===== src/rtl/mem_arbiter.sv =====
// Main-memory port arbiter shared by the I-cache and D-cache miss engines.
// D side wins by default; a streak counter forces an I grant after MAX_D_STREAK.
module mem_arbiter #(
    parameter int MAX_D_STREAK = 2,
    parameter int AW           = 16,
    parameter int DW           = 16
) (
    input  logic          clk,
    input  logic          rst,
    input  logic          i_req,
    input  logic [AW-1:0] i_addr,
    input  logic          d_req,
    input  logic          d_wr,
    input  logic [AW-1:0] d_addr,
    input  logic [DW-1:0] d_wdata,
    input  logic [DW-1:0] mem_rdata,
    input  logic          mem_done,
    output logic          mem_en,
    output logic          mem_wr,
    output logic [AW-1:0] mem_addr,
    output logic [DW-1:0] mem_wdata,
    output logic          i_done,
    output logic          d_done,
    output logic [DW-1:0] rdata,
    output logic          i_grant,
    output logic          d_grant
);

    localparam int SW = (MAX_D_STREAK < 1) ? 1 : $clog2(MAX_D_STREAK + 1);
    localparam logic [SW-1:0] STREAK_MAX = SW'(MAX_D_STREAK);

    typedef enum logic [1:0] {
        S_IDLE,
        S_ISSUE,
        S_BUSY,
        S_RESP
    } state_t;

    state_t        r_state;
    logic [SW-1:0] r_streak;
    logic          r_mem_en;
    logic          r_mem_wr;
    logic [AW-1:0] r_mem_addr;
    logic [DW-1:0] r_mem_wdata;
    logic          r_i_done;
    logic          r_d_done;
    logic [DW-1:0] r_rdata;
    logic          r_i_grant;
    logic          r_d_grant;

    logic w_any_req;
    logic w_i_starved;
    logic w_d_wins;

    assign w_any_req   = i_req | d_req;
    assign w_i_starved = i_req & (r_streak == STREAK_MAX);
    assign w_d_wins    = d_req & ~w_i_starved;

    // Transaction FSM: arbitrate, issue one mem_en, wait, return done/data.
    always_ff @(posedge clk) begin
        if (rst) begin
            r_state     <= S_IDLE;
            r_streak    <= '0;
            r_mem_en    <= 1'b0;
            r_mem_wr    <= 1'b0;
            r_mem_addr  <= '0;
            r_mem_wdata <= '0;
            r_i_done    <= 1'b0;
            r_d_done    <= 1'b0;
            r_rdata     <= '0;
            r_i_grant   <= 1'b0;
            r_d_grant   <= 1'b0;
        end else begin
            r_mem_en <= 1'b0;
            r_i_done <= 1'b0;
            r_d_done <= 1'b0;
            case (r_state)
                S_IDLE: begin
                    if (w_any_req) begin
                        r_mem_en <= 1'b1;
                        r_state  <= S_ISSUE;
                        if (w_d_wins) begin
                            r_mem_addr  <= d_addr;
                            r_mem_wr    <= d_wr;
                            r_mem_wdata <= d_wdata;
                            r_d_grant   <= 1'b1;
                            if (!i_req) begin
                                r_streak <= '0;
                            end else if (r_streak != STREAK_MAX) begin
                                r_streak <= r_streak + 1'b1;
                            end
                        end else begin
                            r_mem_addr  <= i_addr;
                            r_mem_wr    <= 1'b0;
                            r_mem_wdata <= '0;
                            r_i_grant   <= 1'b1;
                            r_streak    <= '0;
                        end
                    end
                end
                S_ISSUE: begin
                    r_state <= S_BUSY;
                end
                S_BUSY: begin
                    if (mem_done) begin
                        r_rdata  <= mem_rdata;
                        r_i_done <= r_i_grant;
                        r_d_done <= r_d_grant;
                        r_state  <= S_RESP;
                    end
                end
                S_RESP: begin
                    r_i_grant <= 1'b0;
                    r_d_grant <= 1'b0;
                    r_state   <= S_IDLE;
                end
                default: begin
                    r_state <= S_IDLE;
                end
            endcase
        end
    end

    assign mem_en    = r_mem_en;
    assign mem_wr    = r_mem_wr;
    assign mem_addr  = r_mem_addr;
    assign mem_wdata = r_mem_wdata;
    assign i_done    = r_i_done;
    assign d_done    = r_d_done;
    assign rdata     = r_rdata;
    assign i_grant   = r_i_grant;
    assign d_grant   = r_d_grant;

endmodule

===== config.mk =====
export PLATFORM = ihp-sg13g2
export DESIGN_NAME = mem_arbiter
export DESIGN_NICKNAME = d
export VERILOG_FILES = /design/src/rtl/mem_arbiter.sv
export SDC_FILE = /design/constraint.sdc
export NUM_CORES = 1
export LEC_CHECK = 0
export ABC_AREA = 0
export BUFFER_PORTS_ARGS = -buffer_cell sg13g2_buf_2
export CORE_ASPECT_RATIO = 0.9
export CORE_MARGIN = 20
export CORE_UTILIZATION = 47
export CTS_CLUSTER_SIZE = 7
export DETAILED_ROUTE_END_ITERATION = 12
export GPL_ROUTABILITY_DRIVEN = 0
export PLACE_DENSITY = 0.78
export SETUP_SLACK_MARGIN = 0.05
export SKIP_CTS_REPAIR_TIMING = 1
export SLEW_MARGIN = 20
export SYNTH_ARGS = -nofsm -noshare
export SYNTH_HDL_FRONTEND = slang
export SYNTH_SLANG_ARGS = --single-unit

===== constraint.sdc =====
create_clock -name clk -period 2.1 [get_ports clk]
set_input_delay 0.42 -clock clk [delete_from_list [all_inputs] [get_ports clk]]
set_output_delay 0.42 -clock clk [all_outputs]
set_load 0.05 [all_outputs]

## Yosys cells after proc, flatten, opt, wreduce, memory -nomap -nowiden

Cells that the tools add are included.

| storage, ports and cells | value |
|---|---|
| register bits | 58 |
| output and inout port bits | 54 |
| word-level logic and storage cells | 55 |

| cells by class | value |
|---|---|
| add/subtract/negate cells | 1 |
| equal/unequal tests | 10 |
| multiplexer cells | 16 |
| bitwise logic cells | 7 |
| reduce and logical (&&, ||, !) cells | 10 |

Operators by type and width:

| operator | number |
|---|---|
| $mux W16 | 2 |
| $mux W2 | 5 |
| $ne A2 B2 Y1 const B | 5 |
| $reduce_and A3 Y1 | 3 |
| $pmux W2 S4 | 1 |
| $eq A2 B2 Y1 const B | 3 |
| $mux W1 | 6 |
| $reduce_and A2 Y1 | 3 |
| $not A1 Y1 | 4 |
| $pmux W1 S2 | 2 |
| $ne A3 B2 Y1 const B | 1 |
| $reduce_or A3 Y1 | 1 |
| $add A2 B1 Y2 const B | 1 |
| $and A1 B1 Y1 | 2 |
| $eq A2 B1 Y1 const B | 1 |
| $logic_not A2 Y1 | 1 |
| $reduce_bool A2 Y1 | 1 |
| $reduce_or A2 Y1 | 1 |
| $or A1 B1 Y1 | 1 |

## Longest topological paths before layout

Gate-level depths: netlist of the first run.

| logic depth | value |
|---|---|
| depth after elaboration | 7 |
| mapped depth | 6 |
| depth with buffers taken out | 4 |

## Least setup slack after synthesis of the first run

No wires, ideal clock.

| timing | value |
|---|---|
| kind | input to register |
| from | input i_req |
| to | register r_mem_addr[11], in the netlist mem_addr[11] |
| setup time | 0.132 ns |
| arrival time | 0.922 ns |
| data required time | 1.968 ns |
| setup slack | 1.046 ns |
| stages on the path | 6 |
| path through | nand3b_1 -> and2_1 -> buf_8 -> buf_16 -> a21oi_1 -> a221oi_1 |

| on the way | value |
|---|---|
| longest elaborated chain between the ends | 4 |
| elaborated cells between the ends (all ways) | 6 |
| classes of those cells | mux: 1; bitwise: 4; reduce/logical: 1 |

Ends and longest elaborated chain:

| item | line | source |
|---|---|---|
| start, declared | 10 | `input logic i_req,` |
| $and A1 B1 Y1 | 56 | `assign w_i_starved = i_req & (r_streak == STREAK_MAX);` |
| $not A1 Y1 | 57 | `assign w_d_wins = d_req & ~w_i_starved;` |
| $and A1 B1 Y1 | 57 |  |
| $mux W16 | 82 | `if (w_d_wins) begin` |
| end signal, assigned | 83 | `r_mem_addr <= d_addr;` |
| end signal, assigned | 93 | `r_mem_addr <= i_addr;` |
| end, declared | 43 | `logic [AW-1:0] r_mem_addr;` |

Parallel ways exist; a longest one is shown, timed or not.
A chain may end at the register's enable or synchronous reset.

## Final worst setup path of the first run

| timing | value |
|---|---|
| from | register r_state[0] |
| to | register r_mem_addr[12], in the netlist mem_addr[12] |

| on the way | value |
|---|---|
| longest elaborated chain between the ends | 2 |

Ends and longest elaborated chain:

| item | line | source |
|---|---|---|
| start, declared | 39 | `state_t r_state;` |
| start signal, assigned | 62 | `r_state <= S_IDLE;` |
| start signal, assigned | 81 | `r_state <= S_ISSUE;` |
| start signal, assigned | 102 | `r_state <= S_BUSY;` |
| $logic_not A2 Y1 | 77 | `case (r_state)` |
| $reduce_and A2 Y1 (no line) | n/a |  |

Every way passes these cells.

==> metrics.md, run 1 <==
| Metric | Value |
|---|---|
| Status | `complete, but fails checks` |
| Failing checks | `max-fanout violations` |
| Synth Instances | `276` |
| PwrDens | `462.4 nW/um^2` |
| Drt first pass iters | `4` |
| Compound-cell area share of the yosys netlist | `0.1480` |
| Setup Skew | `0.003468 ns` |
| Core box area | `10210 um^2` |
| Clk pin slew, worst setup/hold paths | `0.03 ns` |
| CP arrival | `1.47 ns` |
| Static leakage | `255.6 nW` |
| Chip height | `137.5 um` |
| Pin count of the biggest net entering global routing | `17` |
| Mux share of post-synthesis cell area | `0.003654` |
| DRT Metal2 WL | `6015 um` |
| CTS Buf Count | `17` |
| Largest family of logic cells by synthesized area | `simple AND/OR/NAND/NOR gates` |
| Fin Setup TNS | `0 ns` |
| Post-DP HPWL | `9165 um` |
| Max Cap Viol | `0` |
| Syn-to-layout area delta | `35.15%` |
| XOR/XNOR share of the synthesized area | `0.002923` |
| Tap cells | `0` |
| CTS tree | `built` |
| Startpoint Class | `register` |
| R2R setup slack | `0.80 ns` |
| Switching part of the total | `0.2316` |
| Synth Warn # | `1` |
| Worst-Margin Slew | `0.1853 ns` |
| Via/cell ratio | `5.021` |
| Share of cells above drive strength 1 | `0.3004` |
| # nets final | `552` |
| H-tree levels | `4` |
| Diodes inserted | `0` |
| Drt initial violations | `165` |
| Core Rows | `25` |
| Critical path endpoint category | `register` |
| Seq cells post-synth | `58` |
| Top-count cell post-synth | `nand2_1` |
| Main area contributors after synthesis | `dfrbpq_1 (57%), nand2_1 (9.8%), a21oi_1 (9.3%), a221oi_1 (4.7%), buf_8 (4.3%)` |
| Combinational power share | `0.169` |
| Slew headroom | `0.9261` |
| Initial core utilization | `0.4866` |
| GRT Overall Usage | `0.07605` |
| Crit path kind | `reg2reg` |
| Clock buffer depth | `2` |
| Post-synth cell types | `25` |
| Clk network pwr share | `0.291` |
| DIE AREA | `20400 um^2` |
| Sequential power share | `0.540` |
| Initial antenna violation count | `0` |
| DRC | `0` |
| Metal3 wire length | `4946 um` |
| Routed WL per cell | `22.90 um` |
| Clk sinks | `58` |
| Num ports | `124` |
| Final ANT Viol Nets | `0` |
| Ys flop type | `dfrbpq_1` |
| Final Cycle Share | `0.6196` |
| WHS | `0.2643 ns` |
| Total wire length | `11130 um` |
| Die width | `148.4 um` |
| Syn Area/Cell | `17.99 um^2` |
| HP Class | `in2reg` |
| Hold Vio Cnt, Final | `0` |
| Seq/Total Area, Yosys | `0.5722` |
| Fmax | `0.7686 GHz` |
| Area leader, netlist | `dfrbpq_1` |
| Tmin final | `1.301 ns` |
| Crit Path Max Fanout | `8` |
| Top cell type's share of synthesized area | `0.5722` |
| Vias in the first global route | `2572` |
| Root Driver | `buf_4` |
| DR WL Metal4 | `168 um` |
| Max-fanout violation count | `1` |
| Critical Path RT | `2.27 ns` |
| Most frequent cells after synthesis | `nand2_1 (67), dfrbpq_1 (58), a21oi_1 (51)` |
| Final setup fails | `0` |
| Layout filler cell count | `524` |
| Worst-Skew Late Latency | `0.32 ns` |
| Simple-Gate Fraction of Synth Area | `0.1662` |
| Internal | `2.384 mW` |
| Switching Power | `0.7187 mW` |
| Synthesized area | `4966 um^2` |
| Peak VDD IR | `0.005227 V` |
| RSZ-0062 raised after global routing | `false` |
| Fin. max-slew vios | `0` |
| Global route overflow | `0` |
| # port buffers | `123` |
| First-pass GRT wire length | `17180 um` |
| Via count | `2440` |
[final timing paths]
kind / from / end / depth (start not counted)
min: mem_rdata[0] / rdata[0] / 3
max reg2reg: r_state[0] / mem_addr[12] / 6
min reg2reg: i_grant / i_done / 2
max: r_state[0] / mem_addr[12] / 6
[cells by family (layout without fill, tap and decap cells)]
group                     Yosys count  after routing
buffers and inverters              41            194
and+or+nand+nor                   104            104
AOI/OAI and AO/OA                  70             70
xor gates and xnor gates            1              1
other                               1             58
muxes                               1              1
DFF                                58             58
[through the flow]
stage                     std cells  total power [mW]    util  setup slack (ns)  cell area (um^2)
after global placement          463             2.202  0.6160            0.6504              6287
after global routing            486             3.217  0.6576            0.6696              6711
final                           486             3.103  0.6576            0.7989              6711
after floorplan                 333             2.107       -             1.046              5380
after detailed placement        463             2.216  0.6160            0.5725              6287
after CTS                       486             3.125  0.6576            0.7873              6711
[flip-flops by register name (all words and copies together), names as in the netlist]
name	flops
mem_wdata	16
r_streak	2
mem_wr	1
mem_addr	16
d_done	1
d_grant	1
mem_en	1
rdata	16
i_done	1
i_grant	1
r_state	2
[cells in the final DEF, fill, tap and decap left out, drive strengths merged]
cell type	instances
nor2	8
xnor2	1
nand4	2
a22oi	1
nor3	2
nand3	17
buf	170
nand2	69
mux2	1
and2	2
a21oi	53
a221oi	16
inv	24
nor2b	2
dfrbpq	58
tiehi	58
nand3b	1
nand2b	1
[critical path: stages (launching register included)]
cell and delay (ns):
dfrbpq_1 0.22, nor2_2 0.12, nand2b_1 0.19, buf_1 0.18, buf_1 0.16, buf_1 0.11
a221oi_1 0.17
[area by class of cell]
cell class,instances,area [um^2],share of cell area
repair buffers,153,1334,0.1987
inverters,18,97.98,0.01460
clock buffers,17,391.9,0.05839
tie cells,58,420.9,0.06272
clock inverters,6,32.66,0.004866
multi-input cells,176,1593,0.2374
flip-flops and latches,58,2841,0.4234
[layer usage]
metal	vias up	part of all wire	GRT usage
Metal5	-	0	0
Metal4	0	0.015	0
Metal3	25	0.44	0.1176
Metal2	1075	0.54	0.1952
Metal1	1340	-	-
[power groups by stage]
stage	clock [mW]	sequential (mW)	combinational, mW
after CTS	0.921	1.68	0.528
after global placement	0	1.69	0.516
after global routing	0.964	1.68	0.570
after detailed placement	0	1.69	0.526
final	0.903	1.68	0.525
after floorplan	0	1.85	0.262
Power figures use the tool's default switching activity.
==> run 2, diff against run 1 <==
==> constraint.sdc (replaced) <==
create_clock -name clk -period 1.2 [get_ports clk]
set_input_delay 0.24 -clock clk [delete_from_list [all_inputs] [get_ports clk]]
set_output_delay 0.24 -clock clk [all_outputs]
set_load 0.05 [all_outputs]
==> run 2 against run 1 <==
Compared with the run above:
- the flow still finishes with violations (max-fanout violations)
- power increased by 77%
- first-iteration DRC count decreased by 9.1%
- register-to-register slack got worse by 0.64 ns
- setup slack got worse by 0.64 ns
- clock skew decreased by 0.0013 ns
- sequential share of layout area decreased by 0.71 points
- clock power increased by 75%
- largest cell class unchanged
- largest power group unchanged
- highest routed layer unchanged
==> metrics.md, run 2 (synthesis gave the netlist of run 1 again) <==
| Metric | Value |
|---|---|
| Share of cells above drive strength 1 | `0.3172` |
| Peak VDD IR | `0.01262 V` |
| Via count | `2446` |
| Initial antenna violation count | `0` |
| Internal | `4.209 mW` |
| Crit Path Max Fanout | `8` |
| CP endpoint | `mem_addr[12]` |
| Switching part of the total | `0.2315` |
| Startpoint Class | `register` |
| Critical Path RT | `1.38 ns` |
| Setup Skew | `0.002125 ns` |
| CTS Buf Count | `17` |
| Power Total | `5.478 mW` |
| Drt first pass iters | `4` |
| PwrDens | `802.5 nW/um^2` |
| Clock buffer depth | `2` |
| Sequential power share | `0.535` |
| Final Cycle Share | `0.8693` |
| Failing checks | `max-fanout violations` |
| Crit path kind | `reg2reg` |
| Max Cap Viol | `0` |
| Vias in the first global route | `2657` |
| Clk sinks | `58` |
| Worst-Margin Slew | `0.1872 ns` |
| Routed WL per cell | `22.84 um` |
| Clk network pwr share | `0.289` |
| Via/cell ratio | `4.941` |
| Critical path endpoint category | `register` |
| Tmin final | `1.043 ns` |
| Slew headroom | `0.9253` |
| Static leakage | `251.3 nW` |
| Most common cell after layout, fill and taps aside | `buf_2` |
| Final setup fails | `0` |
| R2r startpoint | `r_state[0]` |
| DRT Metal2 WL | `6132 um` |
| Initial core utilization | `0.4866` |
| Die width | `148.4 um` |
| R2r endpoint | `mem_addr[12]` |
| Root Driver | `buf_4` |
| Syn-to-layout area delta | `37.45%` |
| Crit. Startpoint | `r_state[0]` |
| Most frequent cells in the layout | `buf_2 (132), nand2_1 (67), dfrbpq_1 (58), tiehi (58), a21oi_1 (51)` |
| Final core area utilization | `0.6688` |
| First-pass GRT wire length | `17420 um` |
| Fin. max-slew vios | `0` |
| Tap cells | `0` |
| H-tree levels | `4` |
| # port buffers | `123` |
| CTS tree | `built` |
| Status | `complete, but fails checks` |
| Post-DP HPWL | `9345 um` |
| Diodes inserted | `0` |
| Max-fanout violation count | `1` |
| Core box area | `10210 um^2` |
| Metal3 wire length | `4973 um` |
| Combinational power share | `0.176` |
| Fmax | `0.9587 GHz` |
| Pin count of the biggest net entering global routing | `17` |
| HP Class | `in2reg` |
| Switching Power | `1.268 mW` |
| CP arrival | `1.23 ns` |
| GRT Overall Usage | `0.07742` |
| Worst R2R Path Depth | `6` |
| Core Rows | `25` |
| DR WL Metal4 | `202 um` |
| Hold Vio Cnt, Final | `0` |
| Worst-Skew Late Latency | `0.33 ns` |
| DRC | `0` |
| Total wire length | `11310 um` |
| Final ANT Viol Nets | `0` |
| Clk pin slew, worst setup/hold paths | `0.03 ns` |
| Global route overflow | `0` |
| # nets final | `561` |
| Chip height | `137.5 um` |
| Num ports | `124` |
| R2R setup slack | `0.16 ns` |
| DIE AREA | `20400 um^2` |
| RSZ-0062 raised after global routing | `false` |
| Fin Setup TNS | `0 ns` |
| Drt initial violations | `150` |
## run 2: critical path: stages (launching register included)
cell and delay (ns):
dfrbpq_1 0.22, nor2_2 0.11, nand2b_1 0.12, buf_8 0.11, buf_2 0.10, buf_1 0.10, a221oi_1 0.15
## run 2: worst min path at each step
stage,from,endpoint,cells past startpoint
2_1_floorplan,r_streak[0],r_streak[0],2
3_3_place_gp,rdata[1],rdata[1],2
3_5_place_dp,rdata[2],rdata[2],2
4_1_cts,mem_rdata[2],rdata[2],3
5_1_grt,mem_rdata[2],rdata[2],3
6_report,mem_rdata[2],rdata[2],3
## run 2: cell type report
class,count,area [um^2]
fill,518,3380
sequential,58,2841
multi-input combinational,176,1593
timing repair buffer,162,1448
tie,58,420.9
clock buffer,17,391.9
inverter,18,97.98
clock inverter,6,32.66
## run 2: power groups by stage
stage	combinational, mW	sequential, mW	clock (mW)
final	0.965	2.93	1.58
after global routing	1.04	2.94	1.69
after CTS	0.965	2.93	1.62
after detailed placement	0.961	2.96	0
after global placement	0.945	2.95	0
after floorplan	0.458	3.23	0
## run 2: through the flow
step	area [um^2]	setup slack (ns)	hold slack, ns	cells
floorplan	5380	0.3255	0.2908	333
global placement	6394	0.1086	0.2833	471
detailed placement	6394	0.07832	0.2870	471
CTS	6819	0.1288	0.06434	494
global route	6826	0.06004	0.05855	495
finish	6826	0.1569	0.07955	495
## run 2: per-layer routing
layer | GRT usage | vias up | share of wire
Metal1 | - | 1355 | -
Metal2 | 0.1959 | 1055 | 0.54
Metal3 | 0.1214 | 36 | 0.44
Metal4 | 0.0006701 | 0 | 0.018
Metal5 | 0 | - | 0
==> run 3, diff against run 2 <==
--- a/config.mk
+++ b/config.mk
@@ -7,6 +7,7 @@
 export LEC_CHECK = 0
 export ABC_AREA = 0
 export BUFFER_PORTS_ARGS = -buffer_cell sg13g2_buf_2
+export CAP_MARGIN = 20
 export CORE_ASPECT_RATIO = 0.9
 export CORE_MARGIN = 20
 export CORE_UTILIZATION = 47
@@ -14,7 +15,7 @@
 export DETAILED_ROUTE_END_ITERATION = 12
 export GPL_ROUTABILITY_DRIVEN = 0
 export PLACE_DENSITY = 0.78
-export SETUP_SLACK_MARGIN = 0.05
+export SETUP_SLACK_MARGIN = 0.4
 export SKIP_CTS_REPAIR_TIMING = 1
 export SLEW_MARGIN = 20
 export SYNTH_ARGS = -nofsm -noshare
==> constraint.sdc (replaced) <==
create_clock -name clk -period 1.2 [get_ports clk]
set_input_delay 0.12 -clock clk [delete_from_list [all_inputs] [get_ports clk]]
set_output_delay 0.12 -clock clk [all_outputs]
set_load 0.05 [all_outputs]
==> run 3 against run 2 <==
Compared with the run above:
- register-to-register slack better by 0.03 ns
- combinational power up 62%
- non-clock buffer count rose by 77
- sequential share of layout area is 10 points lower
- clock-buffer cell count rose by 9
- global-route usage is 0.23 points lower
- die area unchanged
- sequential power up 2%
- the flow still finishes with violations (max-fanout violations)
- setup slack better by 0.031 ns
- critical path type unchanged
- first-iteration DRC count up 54%
==> metrics.md, run 3 (synthesis gave the netlist of run 1 again) <==
| Metric | Value |
|---|---|
| Combinational power share | `0.249` |
| Most frequent cells in the layout | `buf_2 (81), buf_8 (70), tiehi (58), dlygate4sd3_1 (58), nand2_1 (53)` |
| Worst-Margin Slew | `0.2189 ns` |
| Static leakage | `184.1 nW` |
| Metal3 wire length | `5785 um` |
| Crit path largest cell delay | `0.20 ns` |
| Failing checks | `max-fanout violations` |
| Final Instance Area | `9097 um^2` |
| Total wire length | `15600 um` |
| Crit path kind | `reg2reg` |
| Pre-CTS setup slack | `0.1643 ns` |
| Final setup fails | `0` |
| Final core area utilization | `0.8914` |
| Pin count of the biggest net entering global routing | `17` |
| Drt initial violations | `231` |
| Syn-to-layout area delta | `83.19%` |
| Vias in the first global route | `2634` |
| First-pass GRT wire length | `16920 um` |
| Clk pin slew, worst setup/hold paths | `0.03 ns` |
| Hold Crit Start | `d_addr[8]` |
| Critical path cell sequence | `nor2_2, nor2b_2, buf_1, buf_2, nand3_1, a21oi_1` |
| Peak VDD IR | `0.009221 V` |
| Startpoint Class | `register` |
| Initial core utilization | `0.4866` |
| Power Total | `6.273 mW` |
| Multi-input logic area | `1776 um^2` |
| CTS Buf Count | `17` |
| GRT Overall Usage | `0.07516` |
| Drt first pass iters | `4` |
| Max Cap Viol | `0` |
| Clk sinks | `58` |
| Final Cycle Share | `0.8434` |
| Die width | `148.4 um` |
| Layout filler cell count | `294` |
| Critical Path RT | `1.39 ns` |
| Max-fanout violation count | `1` |
| Final ANT Viol Nets | `0` |
| Clock buffer depth | `2` |
| Core Rows | `25` |
| DR WL Metal4 | `675 um` |
| Clk network pwr share | `0.276` |
| Switching part of the total | `0.2384` |
| Routed WL per cell | `26.84 um` |
| Root Driver | `buf_4` |
| CTS tree | `built` |
| Num ports | `124` |
| CP arrival | `1.21 ns` |
| WHS | `0.01535 ns` |
| Slew headroom | `0.9127` |
| DRC | `0` |
| Post-DP HPWL | `9162 um` |
| HP Class | `in2reg` |
| CP endpoint | `mem_wdata[1]` |
| Internal | `4.777 mW` |
| Crit. Startpoint | `r_state[1]` |
| Global route overflow | `0` |
| Tap cells | `0` |
| Tmin final | `1.012 ns` |
| Core box area | `10210 um^2` |
| Critical path endpoint category | `register` |
| Slowest-stage cell, CP | `dfrbpq_2` |
| Diodes inserted | `0` |
| R2r startpoint | `r_state[1]` |
| DIE AREA | `20400 um^2` |
| Share of cells above drive strength 1 | `0.4010` |
| Switching Power | `1.496 mW` |
| Initial antenna violation count | `0` |
| R2R setup slack | `0.19 ns` |
| RSZ-0062 raised after global routing | `true` |
| Hold Vio Cnt, Final | `0` |
| Worst R2R Path Depth | `6` |
| Fin Setup TNS | `0 ns` |
| H-tree levels | `4` |
| Most common cell after layout, fill and taps aside | `buf_2` |
| Chip height | `137.5 um` |
| Via/cell ratio | `5.281` |
| Area post-placement | `6408 um^2` |
| Fin. max-slew vios | `0` |
| R2r endpoint | `mem_wdata[1]` |
| Setup WS post-layout | `0.1879 ns` |
| Register Area | `2876 um^2` |
| Crit Path Max Fanout | `5` |
| Sequential power share | `0.475` |
| DRT Metal2 WL | `9131 um` |
| Setup Skew | `0.003342 ns` |
| Via count | `3068` |
| # nets final | `638` |
| Placed Instances | `466` |
| Status | `complete, but fails checks` |
| # port buffers | `123` |
| Fmax | `0.9880 GHz` |
| Layout Cells excl Fill | `581` |
| PwrDens | `689.5 nW/um^2` |
| Worst-Skew Late Latency | `0.33 ns` |
==> run 3: changes by cell type in the layout (fill, tap and decap cells not counted), moves of 23 or more <==
cell and delta:
a21oi_1 -23, a21oi_2 +23, buf_2 -51, buf_8 +52, dlygate4sd3_1 +58
==> run 3: worst min-delay path by stage <==
stage | to | slack (ns) | cells past startpoint
detailed placement | d_done | 0.28 | 2
floorplan | rdata[0] | 0.23 | 2
global placement | mem_wdata[8] | 0.28 | 2
CTS | rdata[9] | -0.05 | 3
global route | mem_addr[4] | 0.01 | 3
finish | mem_addr[8] | 0.02 | 3
==> run 3: area by class of cell <==
class | count | share of cell area
sequential | 58 | 0.3161
clock inverter | 6 | 0.003590
multi-input combinational | 176 | 0.1953
timing repair buffer | 239 | 0.3777
tie | 58 | 0.04627
inverter | 18 | 0.01077
clock buffer | 26 | 0.05026
==> run 3: per-layer routing <==
| layer | vias to the layer above | GRT usage | share of wire |
|---|---|---|---|
| Metal3 | 112 | 0.1221 | 0.37 |
| Metal5 | - | 0 | 0.00026 |
| Metal2 | 1433 | 0.1854 | 0.59 |
| Metal1 | 1521 | - | - |
| Metal4 | 2 | 0 | 0.043 |
==> run 3: worst max-delay path, delay by kind of cell (launching register included) <==
kind | cells | cell delay (ns)
AO/OA/AOI/OAI | 1 | 0.11
buffers and inverters | 2 | 0.20
flip-flops | 1 | 0.20
AND/OR/NAND/NOR | 3 | 0.38
==> run 3: power groups by stage <==
stage | registers [mW] | clock network [mW] | logic [mW]
floorplan | 3.23 | 0 | 0.499
global placement | 2.95 | 0 | 0.955
detailed placement | 2.96 | 0 | 0.966
CTS | 2.94 | 1.73 | 0.970
global route | 2.99 | 1.83 | 1.64
finish | 2.98 | 1.73 | 1.56
